[src/rtl/fetch_sequencer.sv]
// Instruction-fetch controller: byte-wide memory reads assembled into 32-bit words for decode.
// Optional HALT detection is enabled by defining FETCH_HALT_DETECT_EN.
module fetch_sequencer #(
  parameter int unsigned          PC_W     = 64,
  parameter logic [PC_W-1:0]      RESET_PC = '0
) (
  input  logic            clk,
  input  logic            rst_n,
  output logic            mem_req,
  output logic [PC_W-1:0] mem_addr,
  input  logic            mem_ack,
  input  logic [7:0]      mem_rdata,
  output logic            inst_valid,
  input  logic            inst_ready,
  output logic [31:0]     inst,
  output logic [PC_W-1:0] inst_pc,
  input  logic            branch_taken,
  input  logic [PC_W-1:0] branch_target,
  output logic            halted
);

  typedef enum logic [1:0] {IDLE, FETCH, HOLD, HALT} state_t;

  state_t          state;
  logic [PC_W-1:0] pc;
  logic [1:0]      idx;
  logic            xfer;

  // Memory port is decoded from registered state only.
  assign mem_req  = (state == FETCH);
  assign mem_addr = pc + PC_W'(idx);
  assign xfer     = inst_valid & inst_ready & ~branch_taken;

`ifdef FETCH_HALT_DETECT_EN
  logic is_halt;
  assign is_halt = (inst[31:21] == 11'h7FF);
`else
  assign halted = 1'b0;
`endif

  always_ff @(posedge clk or negedge rst_n) begin
    if (!rst_n) begin
      state      <= IDLE;
      pc         <= RESET_PC;
      idx        <= '0;
      inst       <= 32'hD503_201F;
      inst_pc    <= RESET_PC;
      inst_valid <= 1'b0;
`ifdef FETCH_HALT_DETECT_EN
      halted     <= 1'b0;
`endif
    end else begin
      unique case (state)
        IDLE: begin
          if (branch_taken) pc <= branch_target;
          idx   <= '0;
          state <= FETCH;
        end
        FETCH: begin
          // Redirect wins over a same-cycle ack; the acked byte is dropped.
          if (branch_taken) begin
            pc  <= branch_target;
            idx <= '0;
          end else if (mem_ack) begin
            inst[{idx, 3'b000} +: 8] <= mem_rdata;
            idx <= idx + 2'd1;
            if (idx == 2'd3) begin
              state      <= HOLD;
              inst_valid <= 1'b1;
              inst_pc    <= pc;
            end
          end
        end
        HOLD: begin
          if (branch_taken) begin
            pc         <= branch_target;
            idx        <= '0;
            inst_valid <= 1'b0;
            state      <= FETCH;
          end else if (xfer) begin
            pc         <= pc + PC_W'(3'd4);
            idx        <= '0;
            inst_valid <= 1'b0;
`ifdef FETCH_HALT_DETECT_EN
            state      <= is_halt ? HALT : FETCH;
            halted     <= is_halt;
`else
            state      <= FETCH;
`endif
          end
        end
        HALT: ;
      endcase
    end
  end

endmodule

[config.mk]
export PLATFORM = asap7
export DESIGN_NAME = fetch_sequencer
export DESIGN_NICKNAME = d
export VERILOG_FILES = /design/src/rtl/fetch_sequencer.sv
export SDC_FILE = /design/constraint.sdc
export NUM_CORES = 1
export LEC_CHECK = 0
export ABC_AREA = 0
export ABC_CLOCK_PERIOD_IN_PS = 1050
export BUFFER_PORTS_ARGS = -buffer_cell BUFx3_ASAP7_75t_R
export CORE_MARGIN = 1.2
export CORE_UTILIZATION = 55
export CORNER = WC
export DETAILED_ROUTE_END_ITERATION = 6
export GPL_TIMING_DRIVEN = 0
export PLACE_DENSITY_LB_ADDON = 0.25
export SLEW_MARGIN = 20
export SYNTH_ARGS = -nofsm -noshare
export SYNTH_HDL_FRONTEND = slang
export SYNTH_SLANG_ARGS = --single-unit
[constraint.sdc]
# times in ps, capacitances in fF
create_clock -name clk -period 1050 [get_ports clk]
set_input_delay 210 -clock clk [delete_from_list [all_inputs] [get_ports clk]]
set_output_delay 210 -clock clk [all_outputs]
set_load 1 [all_outputs]
==> results.md <==
- Run status: finished, final reports clean
- CP required: 840 ps
- Drt total wl: 4.869 mm
- Rel. slew slack: 0.3022
- Vias/cell: 7.989
- Fmax: 1001 MHz
- Synthesis warning total: 1
- Psw: 0.3141 mW
- Fill cell total of the finished layout: 1,531
- Arr. time, crit path: 789 ps
- Fin Hold WS: 76.33 ps
- Slew Viols, Final: 0
- Post-DRT Antenna Nets: 0
- Clock share of power: 0.158
- Htree depth: 4
- Post-CTS Hold Buffers: 0
- PD cells: 4152 nW/µm²
- Pin count of the biggest net entering global routing: 61
- Switching Fraction: 0.3847
- Setup TNS: 0 ps
- Async set-or-reset flop fraction in the synthesized netlist: 1.000
- Core footprint: 282.9 µm²
- Final Instance Area: 196.6 µm²
- DR pass1 iterations: 4
- Final period utilization: 0.9515
- Antenna cells: 0
- Setup Fix Bufs, Post-CTS: 0
- Initial Utilization: 0.5587
- Vias in the first global route: 12.46k
- DRC: 0
- Reg power frac: 0.324
- Grt total ovfl: 0
- CTS Buf Count: 17
- Maxcap violations: 0
- Wire per inst: 2.743 µm
- Sink Count: 165
- Combinational share of power: 0.518
- Crit path largest cell delay: 116 ps
- CP endpoint kind: output pin
- Gpl congestion: 0.6698
- Clock Root Buffer: BUFx4
- Seq/Total Area, Yosys: 0.3956
- Hold crit path type: input pin to asynchronous set/reset pin
- Worst-Skew Late Latency: 130 ps
- P_int: 0.5003 mW
- Rows: 62
- Die ar.: 374.5 µm²
- Number of buffers added on ports: 238
- Initial DRC count: 408
- Clk buf depth: 2
- Syn Inst Count: 1,215
- Clk_skew: 9.567 ps
- IO Count: 240
- Most common cell on crit path: OR3x1
- Clock transition at path regs: 26 ps
- Synth Flop Type: DFFASRHQNx1
- CP max stage cell: OR4x1
- Critical path depth: 8
- Crit path max fanout: 10
- Die width: 19.35 µm
- CP top delay family: simple AND/OR/NAND/NOR gates
- Netlist Area Pre-Place: 158.1 µm²
- Mean Syn Cell Area: 0.1301 µm²
- GRT Util Overall: 0.1546
- Actual slew at the worst max-slew pin: 223.3 ps
- Resize count post-CTS: 0
- Global-route wire length before repair: 7.062 mm
- Critical path class: flop to output pin
- Synth Register Bits: 165
- Worst path bufs/invs: 3
- Distinct cells, synth: 34
- Dpl hpwl: 3.678 mm
- Fin nets: 1,716
- Die height: 19.35 µm
- Routed vias: 14.18k
- Final hold violations: 0
- Max VDD drop: 1.742 mV
- Layout area overhead: 24.38%
- Startpoint Class: flop
- Crit-path cells: BUFx2 > INVx1 > FAx1 > OR4x1 > OR3x1 > OR3x1 > XNOR2x2 > BUFx3
- TritonCTS clock tree: built
- RSZ-0062 raised after global routing: no
- Final min period: 999.1 ps
- Layout cell share with drive strength beyond 1: 0.3828
- Lkg Pwr: 1991 nW
- Reg2Reg Depth: 9
- Final number of setup-violating endpoints: 0
- DP Area: 190.7 µm²
-- logic make-up after synthesis --
| logic type | synth area share |
|---|---|
| compound gates | 0.2321 |
| xor+xnor | 0.01826 |
| fa+ha+maj | 0.001291 |
| buf+inv | 0.1033 |
| flops | 0.3956 |
| other cells | 0.0005534 |
| simple gates | 0.2488 |
-- power by group through the flow --
| stage | combinational [mW] | clock [mW] | sequential [mW] |
|---|---|---|---|
| 2_1_floorplan | 0.280 | 0 | 0.258 |
| 3_3_place_gp | 0.413 | 0 | 0.266 |
| 3_5_place_dp | 0.417 | 0 | 0.267 |
| 4_1_cts | 0.419 | 0.128 | 0.264 |
| 5_1_grt | 0.437 | 0.133 | 0.268 |
| 6_report | 0.423 | 0.129 | 0.265 |
-- cell usage after synthesis (5+ instances only) --
library cell,instances,area share
AOI211x1,6,0.0066
OAI22x1,16,0.015
OAI21x1,31,0.023
BUFx2,108,0.050
NOR2x1,56,0.031
AOI22x1,22,0.020
AND3x1,10,0.0055
OA211x2,20,0.015
OR4x1,83,0.054
AO22x1,6,0.0050
OR3x1,103,0.057
NAND2x1,59,0.033
OR5x1,27,0.020
XOR2x2,5,0.0051
AOI21x1,26,0.019
AO32x1,8,0.0059
XNOR2x2,13,0.013
BUFx3,13,0.0072
OR2x2,42,0.023
DFFASRHQNx1,165,0.40
NOR3x1,9,0.0091
INVx1,154,0.043
AND2x2,28,0.015
AO21x1,67,0.037
OA21x2,124,0.080
-- metrics by stage --
| step | util | power, mW | cells | worst slack (ps) |
|---|---|---|---|---|
| 6_report | 0.6950 | 0.8164 | 1775 | 50.93 |
| 2_1_floorplan | - | 0.5386 | 1379 | 319.3 |
| 3_5_place_dp | 0.6740 | 0.6836 | 1743 | 208.3 |
| 5_1_grt | 0.6950 | 0.8385 | 1775 | 39.50 |
| 4_1_cts | 0.6950 | 0.8108 | 1775 | 66.82 |
| 3_3_place_gp | 0.6705 | 0.6789 | 1741 | 209.9 |
-- path summary, 6_finish.rpt --
kind | start | to | slack (ps)
min | rst_n | inst_pc[22] | 76
max reg2reg | pc[4] | pc[55] | 426
min reg2reg | inst_valid | inst_valid | 95
max | idx[1] | mem_addr[54] | 51
max in group asynchronous | rst_n | inst_pc[53] | 781
min in group clk | inst_valid | inst_valid | 95
-- cells in the final DEF (no fill, tap or decap), types with 8 or more instances in the layout --
cell	synthesis	layout
XNOR2x2	13	13
OR3x1	103	103
TIEHIx1	1	165
BUFx2	108	108
AO21x1	67	67
AOI22x1	22	22
AO32x1	8	8
OR2x2	42	42
BUFx3	13	250
NOR3x1	9	9
AOI21x1	26	26
DFFASRHQNx1	165	165
OR4x1	83	83
OA211x2	20	20
BUFx10	0	18
NOR2x1	56	56
INVx1	154	154
OA21x2	124	124
AND3x1	10	10
OAI22x1	16	16
NAND2x1	59	59
AND2x2	28	28
OAI21x1	31	31
OR5x1	27	27
-- metal layers --
layer,vias up,track usage,wire length [µm]
M5,2,0.03432,185
M6,0,0.001695,5
M3,1559,0.3197,2370
M7,-,0,0
M4,236,0.05839,826
M1,4850,-,-
M2,7533,0.3416,1481
-- worst register-to-register path, delay by kind of cell, from the launching register on --
family,cells,stage delay [ps]
simple gates,3,241
buf+inv,4,195
compound gates,2,70
flops,1,86
-- sequential cells by signal, summed over array words and instances (netlist names) --
signal,count
idx,2
inst,32
pc,64
inst_pc,64
inst_valid,1
state,2
-- final cells by class --
class	instances	area, µm²	area share
Multi-Input combinational cell	769	79.13	0.4024
Sequential cell	165	62.55	0.3181
Timing Repair Buffer	240	21.81	0.1109
Buffer	125	9.594	0.04879
Tie cell	166	7.261	0.03692
Inverter	154	6.736	0.03426
Clock buffer	19	3.747	0.01906
Tap cell	124	3.616	0.01839
Clock inverter	13	2.202	0.01120
Power figures use the tool's default switching activity.
